`src/rtl/matrix_alu_seq.sv`:
```
// Sequential DIM x DIM signed matrix ALU: latches operands on start, writes one result element per step.
// Define MATRIX_MUL_EN to build the multiply (MAC) datapath; without it opcode 011 reports error.
module matrix_alu_seq #(
   parameter int DATA_W = 8,
   parameter int DIM    = 5
) (
   input  logic                      clk,
   input  logic                      rst,
   input  logic                      start,
   input  logic [2:0]                opcode,
   input  logic [DIM*DIM*DATA_W-1:0] A_flat,
   input  logic [DIM*DIM*DATA_W-1:0] B_flat,
   input  logic [DATA_W-1:0]         f,
   output logic [DIM*DIM*DATA_W-1:0] C_flat,
   output logic                      overflow_flag,
   output logic                      error,
   output logic                      busy,
   output logic                      done
);
   localparam int TOT = DIM*DIM*DATA_W;
   localparam int TW  = $clog2(TOT);
   localparam int CW  = $clog2(DIM);
   localparam int AW  = 2*DATA_W + CW;
   localparam logic signed [AW-1:0] MAX_V = AW'((64'sd1 <<< (DATA_W-1)) - 64'sd1);
   localparam logic signed [AW-1:0] MIN_V = ~MAX_V;

   localparam logic [2:0] OP_ADD = 3'b001;
   localparam logic [2:0] OP_SUB = 3'b010;
   localparam logic [2:0] OP_OPP = 3'b100;
   localparam logic [2:0] OP_TRN = 3'b101;
   localparam logic [2:0] OP_SCL = 3'b110;
`ifdef MATRIX_MUL_EN
   localparam logic [2:0] OP_MUL = 3'b011;
`endif

   typedef enum logic [1:0] {IDLE, RUN, DONE} state_t;
   state_t state, state_nx;

   logic [TOT-1:0]    a_q, b_q, c_q;
   logic [DATA_W-1:0] f_q;
   logic [2:0]        op_q;
   logic              ovf_q, err_q, done_q;
   logic [CW-1:0]     row, col;
`ifdef MATRIX_MUL_EN
   logic [CW-1:0]     k;
   logic [AW-1:0]     acc;
`endif

   logic                     op_valid, elem_wr, last_el, ovf_el;
   int                       idx_c, idx_t, idx_a, idx_b;
   logic [TW-1:0]            pos_c, pos_t, pos_a, pos_b;
   logic signed [DATA_W-1:0] a_e, b_e, t_e, f_e;
   logic signed [AW-1:0]     a_x, b_x, t_x, f_x, full;

   always_comb begin
      op_valid = 1'b0;
      case (opcode)
         OP_ADD, OP_SUB, OP_OPP, OP_TRN, OP_SCL: op_valid = 1'b1;
`ifdef MATRIX_MUL_EN
         OP_MUL: op_valid = 1'b1;
`endif
         default: op_valid = 1'b0;
      endcase
   end

   // Operand element selection; multiply walks A along the row and B down the column with k.
   always_comb begin
      idx_c = int'(row) * DIM + int'(col);
      idx_t = int'(col) * DIM + int'(row);
`ifdef MATRIX_MUL_EN
      idx_a = (op_q == OP_MUL) ? int'(row) * DIM + int'(k) : idx_c;
      idx_b = (op_q == OP_MUL) ? int'(k) * DIM + int'(col) : idx_c;
`else
      idx_a = idx_c;
      idx_b = idx_c;
`endif
      pos_c = TW'(idx_c * DATA_W);
      pos_t = TW'(idx_t * DATA_W);
      pos_a = TW'(idx_a * DATA_W);
      pos_b = TW'(idx_b * DATA_W);
      a_e = a_q[pos_a +: DATA_W];
      b_e = b_q[pos_b +: DATA_W];
      t_e = a_q[pos_t +: DATA_W];
      f_e = f_q;
      a_x = AW'(a_e);
      b_x = AW'(b_e);
      t_x = AW'(t_e);
      f_x = AW'(f_e);
   end

   // Full-precision element value; only the low DATA_W bits are stored.
   always_comb begin
      full = '0;
      case (op_q)
         OP_ADD: full = a_x + b_x;
         OP_SUB: full = a_x - b_x;
         OP_OPP: full = -a_x;
         OP_TRN: full = t_x;
         OP_SCL: full = a_x * f_x;
`ifdef MATRIX_MUL_EN
         OP_MUL: full = ((k == '0) ? '0 : acc) + a_x * b_x;
`endif
         default: full = '0;
      endcase
      ovf_el  = (full > MAX_V) || (full < MIN_V);
      last_el = (row == CW'(DIM-1)) && (col == CW'(DIM-1));
`ifdef MATRIX_MUL_EN
      elem_wr = (state == RUN) && ((op_q != OP_MUL) || (k == CW'(DIM-1)));
`else
      elem_wr = (state == RUN);
`endif
   end

   always_ff @(posedge clk) begin
      if (rst) state <= IDLE;
      else     state <= state_nx;
   end

   always_comb begin
      state_nx = state;
      busy     = 1'b0;
      case (state)
         IDLE: if (start) state_nx = op_valid ? RUN : DONE;
         RUN: begin
            busy = 1'b1;
            if (elem_wr && last_el) state_nx = DONE;
         end
         DONE: begin
            busy = 1'b1;
            if (done_q) state_nx = IDLE;
         end
         default: state_nx = IDLE;
      endcase
   end

   always_ff @(posedge clk) begin
      if (rst) begin
         a_q    <= '0;
         b_q    <= '0;
         c_q    <= '0;
         f_q    <= '0;
         op_q   <= '0;
         ovf_q  <= 1'b0;
         err_q  <= 1'b0;
         done_q <= 1'b0;
         row    <= '0;
         col    <= '0;
`ifdef MATRIX_MUL_EN
         k      <= '0;
         acc    <= '0;
`endif
      end else begin
         done_q <= 1'b0;
         case (state)
            IDLE: if (start) begin
               a_q   <= A_flat;
               b_q   <= B_flat;
               f_q   <= f;
               op_q  <= opcode;
               c_q   <= '0;
               ovf_q <= 1'b0;
               err_q <= ~op_valid;
               row   <= '0;
               col   <= '0;
`ifdef MATRIX_MUL_EN
               k     <= '0;
`endif
            end
            RUN: begin
`ifdef MATRIX_MUL_EN
               if (op_q == OP_MUL) begin
                  acc <= full;
                  k   <= (k == CW'(DIM-1)) ? '0 : k + 1'b1;
               end
`endif
               if (elem_wr) begin
                  c_q[pos_c +: DATA_W] <= full[DATA_W-1:0];
                  if (ovf_el) ovf_q <= 1'b1;
                  if (col == CW'(DIM-1)) begin
                     col <= '0;
                     row <= row + 1'b1;
                  end else begin
                     col <= col + 1'b1;
                  end
               end
            end
            // DONE lasts two cycles so the pulse lands one cycle after the last write.
            DONE: done_q <= ~done_q;
            default: ;
         endcase
      end
   end

   assign C_flat        = c_q;
   assign overflow_flag = ovf_q;
   assign error         = err_q;
   assign done          = done_q;

endmodule
```
`config.mk`:
```
export PLATFORM = ihp-sg13g2
export DESIGN_NAME = matrix_alu_seq
export DESIGN_NICKNAME = d
export VERILOG_FILES = /design/src/rtl/matrix_alu_seq.sv
export SDC_FILE = /design/constraint.sdc
export NUM_CORES = 2
export LEC_CHECK = 0
export BUFFER_PORTS_ARGS = -buffer_cell sg13g2_buf_4
export CAP_MARGIN = 15
export CELL_PAD_IN_SITES_DETAIL_PLACEMENT = 0
export CELL_PAD_IN_SITES_GLOBAL_PLACEMENT = 1
export CORE_AREA = 22 22 398 401
export DETAILED_ROUTE_END_ITERATION = 8
export DIE_AREA = 0 0 420 423
export PLACE_DENSITY = 0.87
export SYNTH_ARGS = -nofsm -noshare
export SYNTH_HDL_FRONTEND = slang
export SYNTH_SLANG_ARGS = --single-unit
```
`constraint.sdc`:
```
create_clock -name clk -period 8.3 [get_ports clk]
set_clock_uncertainty 0.1 [all_clocks]
set_input_delay 0.415 -clock clk [delete_from_list [all_inputs] [get_ports clk]]
set_output_delay 0.415 -clock clk [all_outputs]
set_load 0.05 [all_outputs]
```
`ihp-sg13g2_excerpts/config.mk`:
```
# From ihp-sg13g2/config.mk (excerpt)
# A value set with ?= is a default, which the design's own settings replace.
export DONT_USE_CELLS += \
sg13g2_lgcp_1 \
sg13g2_sighold \
sg13g2_slgcp_1 \
sg13g2_dfrbp_2
export IO_PLACER_V ?= Metal2
export IO_PLACER_H ?= Metal3
export CORE_MARGIN ?= 17.5
export PLACE_DENSITY ?= 0.65
export MIN_ROUTING_LAYER    ?= Metal2
export MAX_ROUTING_LAYER    ?= Metal5
```
`ihp-sg13g2_excerpts/tech.lef`:
```
# From ihp-sg13g2/lef/sg13g2_tech.lef (excerpt)
LAYER Metal2
  TYPE ROUTING ;
  DIRECTION VERTICAL ;
  PITCH 0.48 ;
  WIDTH 0.20 ;
END Metal2
LAYER Metal3
  TYPE ROUTING ;
  DIRECTION HORIZONTAL ;
  PITCH 0.42 ;
  WIDTH 0.20 ;
END Metal3
LAYER Metal4
  TYPE ROUTING ;
  DIRECTION VERTICAL ;
  PITCH 0.48 ;
  WIDTH 0.20 ;
END Metal4
LAYER Metal5
  TYPE ROUTING ;
  DIRECTION HORIZONTAL ;
  PITCH 0.42 ;
  WIDTH 0.20 ;
END Metal5
# From ihp-sg13g2/lef/sg13g2_stdcell.lef (excerpt)
SITE CoreSite
  CLASS CORE ;
  SIZE 0.48 BY 3.78 ;
END CoreSite
```
`ihp-sg13g2_excerpts/setRC.tcl`:
```
# From ihp-sg13g2/setRC.tcl (excerpt)
# kohm/um and pF/um, for estimates until the routed wires are extracted.
set_layer_rc -layer Metal2 -resistance 2.53519E-03 -capacitance 1.69121E-04
set_layer_rc -layer Metal3 -resistance 1.54329E-03 -capacitance 1.82832E-04
set_layer_rc -layer Metal4 -resistance 6.31424E-04 -capacitance 1.66454E-04
set_layer_rc -layer Metal5 -resistance 6.84051E-04 -capacitance 8.57431E-05
set_wire_rc -signal -resistance 2.07259E-03 -capacitance 1.73072E-04
set_wire_rc -clock -resistance 2.48603E-03 -capacitance 1.44812E-04
```
`ihp-sg13g2_excerpts/cells.lib`:
```
/* Excerpt of the cell library that the flow read, with its values unchanged. It holds, for a
   selection of cell families, the type with the most total area after synthesis. Some cells of the
   worst setup path after layout are included. Delay tables are given for some arcs of that path.
   Everything else is left out. */
/* ihp-sg13g2/lib/sg13g2_stdcell_typ_1p20V_25C.lib */
library (sg13g2_stdcell_typ_1p20V_25C) {
  delay_model : table_lookup;
  capacitive_load_unit (1,pf);
  leakage_power_unit : "1pW";
  time_unit : "1ns";
  voltage_unit : "1V";
  input_threshold_pct_fall : 50;
  input_threshold_pct_rise : 50;
  nom_temperature : 25;
  nom_voltage : 1.2;
  output_threshold_pct_fall : 50;
  output_threshold_pct_rise : 50;
  slew_lower_threshold_pct_fall : 20;
  slew_lower_threshold_pct_rise : 20;
  slew_upper_threshold_pct_fall : 80;
  slew_upper_threshold_pct_rise : 80;
  operating_conditions (sg13g2_stdcell_typ_1p20V_25C) {
    process : 1;
    temperature : 25;
    voltage : 1.2;
  }
  lu_table_template (TIMING_DELAY_7x7ds1) {
    variable_1 : input_net_transition;
    variable_2 : total_output_net_capacitance;
  }
  cell (sg13g2_a21oi_1) {
    area : 9.072;
    cell_leakage_power : 114.477;
    pin (Y) {
      direction : "output";
      function : "!((A1*A2)+B1)";
      max_capacitance : 0.3;
      timing () {
        related_pin : "A1";
        timing_sense : negative_unate;
        timing_type : combinational;
        cell_fall (TIMING_DELAY_7x7ds1) {
          index_1 ("0.0186, 0.0966, 0.174, 0.3294, 0.6408, 1.263, 2.5074");
          index_2 ("0.001, 0.0234, 0.039, 0.0648, 0.108, 0.18, 0.3");
          values ( \
            "0.0394872, 0.134277, 0.198303, 0.303911, 0.480465, 0.77393, 1.26324", \
            "0.0686326, 0.176287, 0.240891, 0.346468, 0.522885, 0.816986, 1.30587", \
            "0.0868663, 0.213236, 0.281434, 0.38842, 0.564757, 0.85844, 1.34795", \
            "0.112125, 0.271752, 0.351187, 0.467424, 0.647851, 0.941855, 1.43065", \
            "0.147382, 0.359059, 0.459309, 0.598676, 0.801644, 1.10879, 1.59943", \
            "0.194549, 0.483526, 0.615471, 0.796653, 1.04631, 1.40214, 1.92879", \
            "0.256659, 0.649864, 0.832757, 1.07519, 1.40579, 1.85542, 2.48437" \
          );
        }
      }
    }
    pin (A1) {
      direction : "input";
      capacitance : 0.00301392;
    }
    pin (A2) {
      direction : "input";
      capacitance : 0.00304949;
    }
    pin (B1) {
      direction : "input";
      capacitance : 0.00287829;
    }
  }
  cell (sg13g2_buf_1) {
    area : 7.2576;
    pin (X) {
      direction : "output";
      function : "A";
      max_capacitance : 0.3;
      timing () {
        related_pin : "A";
        timing_sense : positive_unate;
        timing_type : combinational;
        cell_rise (TIMING_DELAY_7x7ds1) {
          index_1 ("0.0186, 0.0966, 0.174, 0.3294, 0.6408, 1.263, 2.5074");
          index_2 ("0.001, 0.0234, 0.039, 0.0648, 0.108, 0.18, 0.3");
          values ( \
            "0.0497009, 0.115315, 0.158891, 0.230819, 0.350969, 0.551218, 0.884669", \
            "0.0829743, 0.149228, 0.192875, 0.26469, 0.385024, 0.585176, 0.91895", \
            "0.103788, 0.170779, 0.214343, 0.286279, 0.406452, 0.606907, 0.940268", \
            "0.132908, 0.202704, 0.246186, 0.317797, 0.437829, 0.63809, 0.971759", \
            "0.172056, 0.249008, 0.292117, 0.363637, 0.483223, 0.683356, 1.01661", \
            "0.224761, 0.315172, 0.358203, 0.429152, 0.5489, 0.747993, 1.08054", \
            "0.295565, 0.406667, 0.45348, 0.525325, 0.64542, 0.845755, 1.1786" \
          );
        }
      }
    }
    pin (A) {
      direction : "input";
      capacitance : 0.00226339;
    }
  }
  cell (sg13g2_dfrbpq_1) {
    area : 48.9888;
    cell_leakage_power : 510.516;
    pin (Q) {
      direction : "output";
      function : "IQ";
      max_capacitance : 0.3;
    }
    pin (CLK) {
      direction : "input";
      capacitance : 0.00276968;
    }
    pin (D) {
      direction : "input";
      capacitance : 0.00141962;
    }
    pin (RESET_B) {
      direction : "input";
      capacitance : 0.00508666;
    }
    ff (IQ,IQN) {
      clear : "RESET_B'";
      clocked_on : "CLK";
      next_state : "D";
    }
  }
  cell (sg13g2_nand2_1) {
    area : 7.2576;
    cell_leakage_power : 81.2456;
    pin (Y) {
      direction : "output";
      function : "!(A*B)";
      max_capacitance : 0.3;
    }
    pin (A) {
      direction : "input";
      capacitance : 0.00288593;
    }
    pin (B) {
      direction : "input";
      capacitance : 0.00297812;
    }
  }
}
```
### Cells and area after synthesis, for the excerpt's cell types

Instances and area:

| library cell | count | area (µm²) |
|---|---|---|
| dfrbpq_1 | 622 | 30471.0 |
| nand2_1 | 1115 | 8092.2 |
| a21oi_1 | 633 | 5742.6 |
| buf_1 | 416 | 3019.2 |
| types not in the excerpt (35) | 1891 | 21388.2 |
| total | 4677 | 68713.2 |

### Cell delays on the worst setup path of the routed design

Loads are pin plus wire capacitance. Wire resistance can move a delay away from a plain table lookup.

| launch | value |
|---|---|
| path kind | reg2reg |
| launch clock arrival | 0.3261 ns |

Arcs:

| library cell | arc | edge in and out | wire delay to the input (ns) | slew at the input (ns) | load capacitance (pF) | arc delay (ns) |
|---|---|---|---|---|---|---|
| dfrbpq_1 | CLK to Q | rise to rise | 0.0000 | 0.0258 | 0.0248 | 0.2289 |
| buf_1 | A to X | rise to rise | 0.0003 | 0.1067 | 0.0317 | 0.1749 |
| buf_1 | A to X | rise to rise | 0.0003 | 0.1350 | 0.0271 | 0.1702 |
| a21oi_1 | A1 to Y | rise to fall | 0.0002 | 0.1170 | 0.0085 | 0.1110 |
| o21ai_1 | A1 to Y | fall to rise | 0.0000 | 0.0804 | 0.0150 | 0.1895 |
| xnor2_1 | B to Y | rise to rise | 0.0002 | 0.1866 | 0.0508 | 0.4142 |
| buf_1 | A to X | rise to rise | 0.0005 | 0.4390 | 0.0671 | 0.3394 |
| buf_1 | A to X | rise to rise | 0.0015 | 0.2778 | 0.0554 | 0.2802 |
| mux2_1 | S to X | rise to fall | 0.0008 | 0.2306 | 0.0041 | 0.2134 |
| o21ai_1 | A2 to Y | fall to rise | 0.0000 | 0.0394 | 0.0108 | 0.1362 |
| or3_1 | C to X | rise to rise | 0.0000 | 0.1880 | 0.0163 | 0.1650 |
| buf_1 | A to X | rise to rise | 0.0002 | 0.0768 | 0.0276 | 0.1521 |
| [... 6 more ...] | -- | -- | -- | -- | -- | -- |
| xnor2_1 | B to Y | rise to rise | 0.0001 | 0.2179 | 0.0136 | 0.1939 |
| xnor2_1 | A to Y | rise to fall | 0.0001 | 0.1628 | 0.0121 | 0.1498 |
| a221oi_1 | B2 to Y | fall to rise | 0.0001 | 0.0988 | 0.0222 | 0.3271 |
| nor2b_1 | B_N to Y | rise to rise | 0.0008 | 0.3317 | 0.0082 | 0.2005 |
| o21ai_1 | A1 to Y | rise to fall | 0.0000 | 0.0929 | 0.0032 | 0.0821 |
| a21o_1 | A2 to X | fall to fall | 0.0000 | 0.0458 | 0.0209 | 0.1685 |
| a21o_1 | A1 to X | fall to fall | 0.0005 | 0.0808 | 0.0043 | 0.1254 |
| a221oi_1 | B2 to Y | fall to rise | 0.0000 | 0.0317 | 0.0051 | 0.1489 |
| o21ai_1 | B1 to Y | rise to fall | 0.0001 | 0.1309 | 0.0070 | 0.0894 |
| xnor2_1 | A to Y | fall to rise | 0.0000 | 0.0685 | 0.0066 | 0.1055 |
| mux2_1 | S to X | rise to fall | 0.0001 | 0.0961 | 0.0044 | 0.1818 |
| o21ai_1 | A2 to Y | fall to rise | 0.0000 | 0.0403 | 0.0021 | 0.0745 |

| at the end point | value |
|---|---|
| data arrival time | 5.8314 ns |
| data required time | 8.4085 ns |
| slack | 2.5770 ns |

==> metrics.cfg <==
[cells_and_area]
drive_gt1_share_pct = 12.2
stdcell_area_sq_um = 85700
area_growth_pct = 24.7
multi_input_area_sq_um = 33000
seq_area_sq_um = 30500
n_fill_cell = 7685
antenna_cells = 0
layout.nets = 6395

[critical_path]
crit_slowest_cell = xnor2_1
ff2ff_setup_slack_ns = 2.58
r2r_start = col[0]
path_max_fanout = 8
path_buf_inv = 6
crit_arrival_ns = 5.83
worstSetupEndpoint = overflow_flag
crit_path_start_kind = flop
cp_top_family = compound AO/OA/AOI/OAI gates
critPathCaptureType = flop
crit_type = flop to flop
startpoint = col[0]
cp.required_ns = 8.41
critPathMaxStageDelay_ns = 0.41
r2r_cells = 29
reg2reg_to = overflow_flag
cp.depth = 29

[min_path]
hp-class = input port to flop

[floorplan]
row_count = 100
pin_count = 618
fp.dieArea_sq_um = 178000
initial_core_util_pct = 48.4
core-area_sq_um = 142000
taps = 0
dieHeight_um = 423
die_w_um = 420

[timing]
worst_pin_slew_ns = 0.971
relSlewSlack_pct = 61.3
max_freq_mhz = 175
timing.final.crit_share_pct = 69.0
rsz0062_at_grt = no
hold_viol = 0
min_period_ns = 5.72
slew_viol_final = 0
drv_fanout = 1
setup_tns_ns = 0
setup_viol_count_final = 0

[synthesis]
ys_seq_area_share_pct = 44.3
synthMostInstantiatedCell = nand2_1
synth_area_per_cell_sq_um = 14.7
ys_warn_count = 1
synth_top_flop_cell = dfrbpq_1
synth_area_leaders = dfrbpq_1 44%, nand2_1 12%, a21oi_1 8.4%
synthCells = 4677
yosysTopAreaCellShare_pct = 44.3
synth_top_cell_by_area = dfrbpq_1
synth_area_sq_um = 68700
synthDistinctLibCells = 39
synth_seq_cells = 622
synth_common_cells = 1,115 x nand2_1, 633 x a21oi_1, 622 x dfrbpq_1

[power]
powerDensity_nw_per_um2 = 94.1
p_leak_uw = 4.01
ir_worst_vdd_v = 0.00262

[placed_design]
place_area_sq_um = 80900
place.gp.congestion = 0.594
port_buffers = 617
hpwl_um = 158000

[detailed_routing]
ant_nets = 0
via_count = 36100
dr.pass1.iters = 7
drt-total-wl_um = 191000
drtIter0Drc = 2318
routedWlPerCell_um = 31.9
avgViaCountPerCell = 6.04
route.detailed.drc = 0

[clock_tree]
clk_pin_slew_ns = 0.03
post-cts-setup-buffers = 0
h-tree-depth = 4
cts_resized = 0
cts_tree = built
clk_latency_ns = 0.35
hold_buffers = 0
cts_buffer_depth = 3
cts.sinks = 622
cts_inserted_buffers = 95
cts_root_buffer = buf_16

[grt]
grt_use_total_pct = 13.6
first_global_vias = 36300
grt_overflow = 0
grt_max_degree = 17
antenna_found_initial = 0
grt_pass1_wl_um = 278000

[status]
outcome = finished, violations left
violations = fanout limit

[job]
cap_violations = 0

tightest hold or removal path, cell delays in order:
cell	delay [ns]
buf_4	0.06
nand2_1	0.03
a21oi_1	0.05
per-layer routing:
layer   vias to the layer above  routed length [um]  part of all wire, %  global-route usage, %
Metal5                        -                 183                0.096                      0
Metal4                       26                7510                  3.9                  0.311
Metal3                     1032               86300                   45                   22.1
Metal2                    16800               96900                   51                   33.0
Metal1                    18300                   -                    -                      -
cells by family after synthesis:
group	share of synthesized area (%)
and+or+nand+nor	23.4
AOI/OAI and AO/OA	15.9
DFF	44.3
buffers and inverters	7.66
muxes	6.00
xor gates and xnor gates	2.70
other	0.0106
stage by stage:
| step | cells | worst slack [ns] | utilization, % | power, uW | hold slack, ns |
|---|---|---|---|---|---|
| after floorplan | 5298 | 4.38 | - | 5060 | 0.175 |
| after global placement | 5861 | 2.81 | 56.9 | 5420 | 0.175 |
| after detailed placement | 5861 | 2.63 | 56.9 | 5440 | 0.186 |
| after CTS | 5959 | 2.64 | 60.0 | 8040 | 0.0289 |
| after global routing | 5982 | 2.05 | 60.3 | 8290 | 0.000000444 |
| final | 5982 | 2.58 | 60.3 | 8060 | 0.138 |
area by class of cell:
cell class	count	share of cell area, %
tie	622	5.27
inverter	83	0.534
clock buffer	97	5.14
timing repair buffer	1125	15.0
sequential	622	35.6
clock inverter	1	0.00847
multi-input combinational	3432	38.5
layout by cell type (no fill, tap or decap), drive strengths merged:
cell type | synthesis | routed
buf | 539 | 1199
nand2 | 1117 | 1117
a21oi | 636 | 636
dfrbpq | 622 | 622
tiehi | 1 | 622
nor2 | 293 | 293
nand3 | 194 | 194
a22oi | 191 | 191
o21ai | 173 | 173
mux2 | 139 | 139
xnor2 | 102 | 102
inv | 83 | 84
nor2b | 75 | 75
nand2b | 64 | 64
a21o | 56 | 56
and2 | 55 | 55
a221oi | 55 | 55
or2 | 53 | 53
nor3 | 50 | 50
mux4 | 42 | 42
nor4 | 30 | 30
nand4 | 29 | 29
xor2 | 26 | 26
dlygate4sd3 | 0 | 23
and3 | 20 | 20
or3 | 11 | 11
nand3b | 9 | 9
and4 | 8 | 8
or4 | 4 | 4
power by group:
| part | switching (uW) | internal, uW |
|---|---|---|
| Combinational | 685 | 423 |
| Sequential | 64.5 | 4260 |
| Clock | 925 | 1700 |
flip-flops by register name, summed over array words and instances (netlist names):
| register | flops |
|---|---|
| col | 3 |
| done | 1 |
| a_q | 200 |
| b_q | 200 |
| state | 2 |
| C_flat | 200 |
| overflow_flag | 1 |
| op_q | 3 |
| error | 1 |
| row | 3 |
| f_e | 8 |
worst min-delay path by stage:
stage / start / to / slack, ns / cells after the start
6_report: A_flat[41] / a_q[41] / 0.14 / 3
5_1_grt: A_flat[70] / a_q[70] / 0.0000004 / 3
4_1_cts: rst / C_flat[37] / 0.03 / 2
3_5_place_dp: done / done / 0.19 / 1
3_3_place_gp: done / done / 0.18 / 1
2_1_floorplan: a_q[134] / a_q[134] / 0.18 / 2
(Power assumes the default switching activity.)
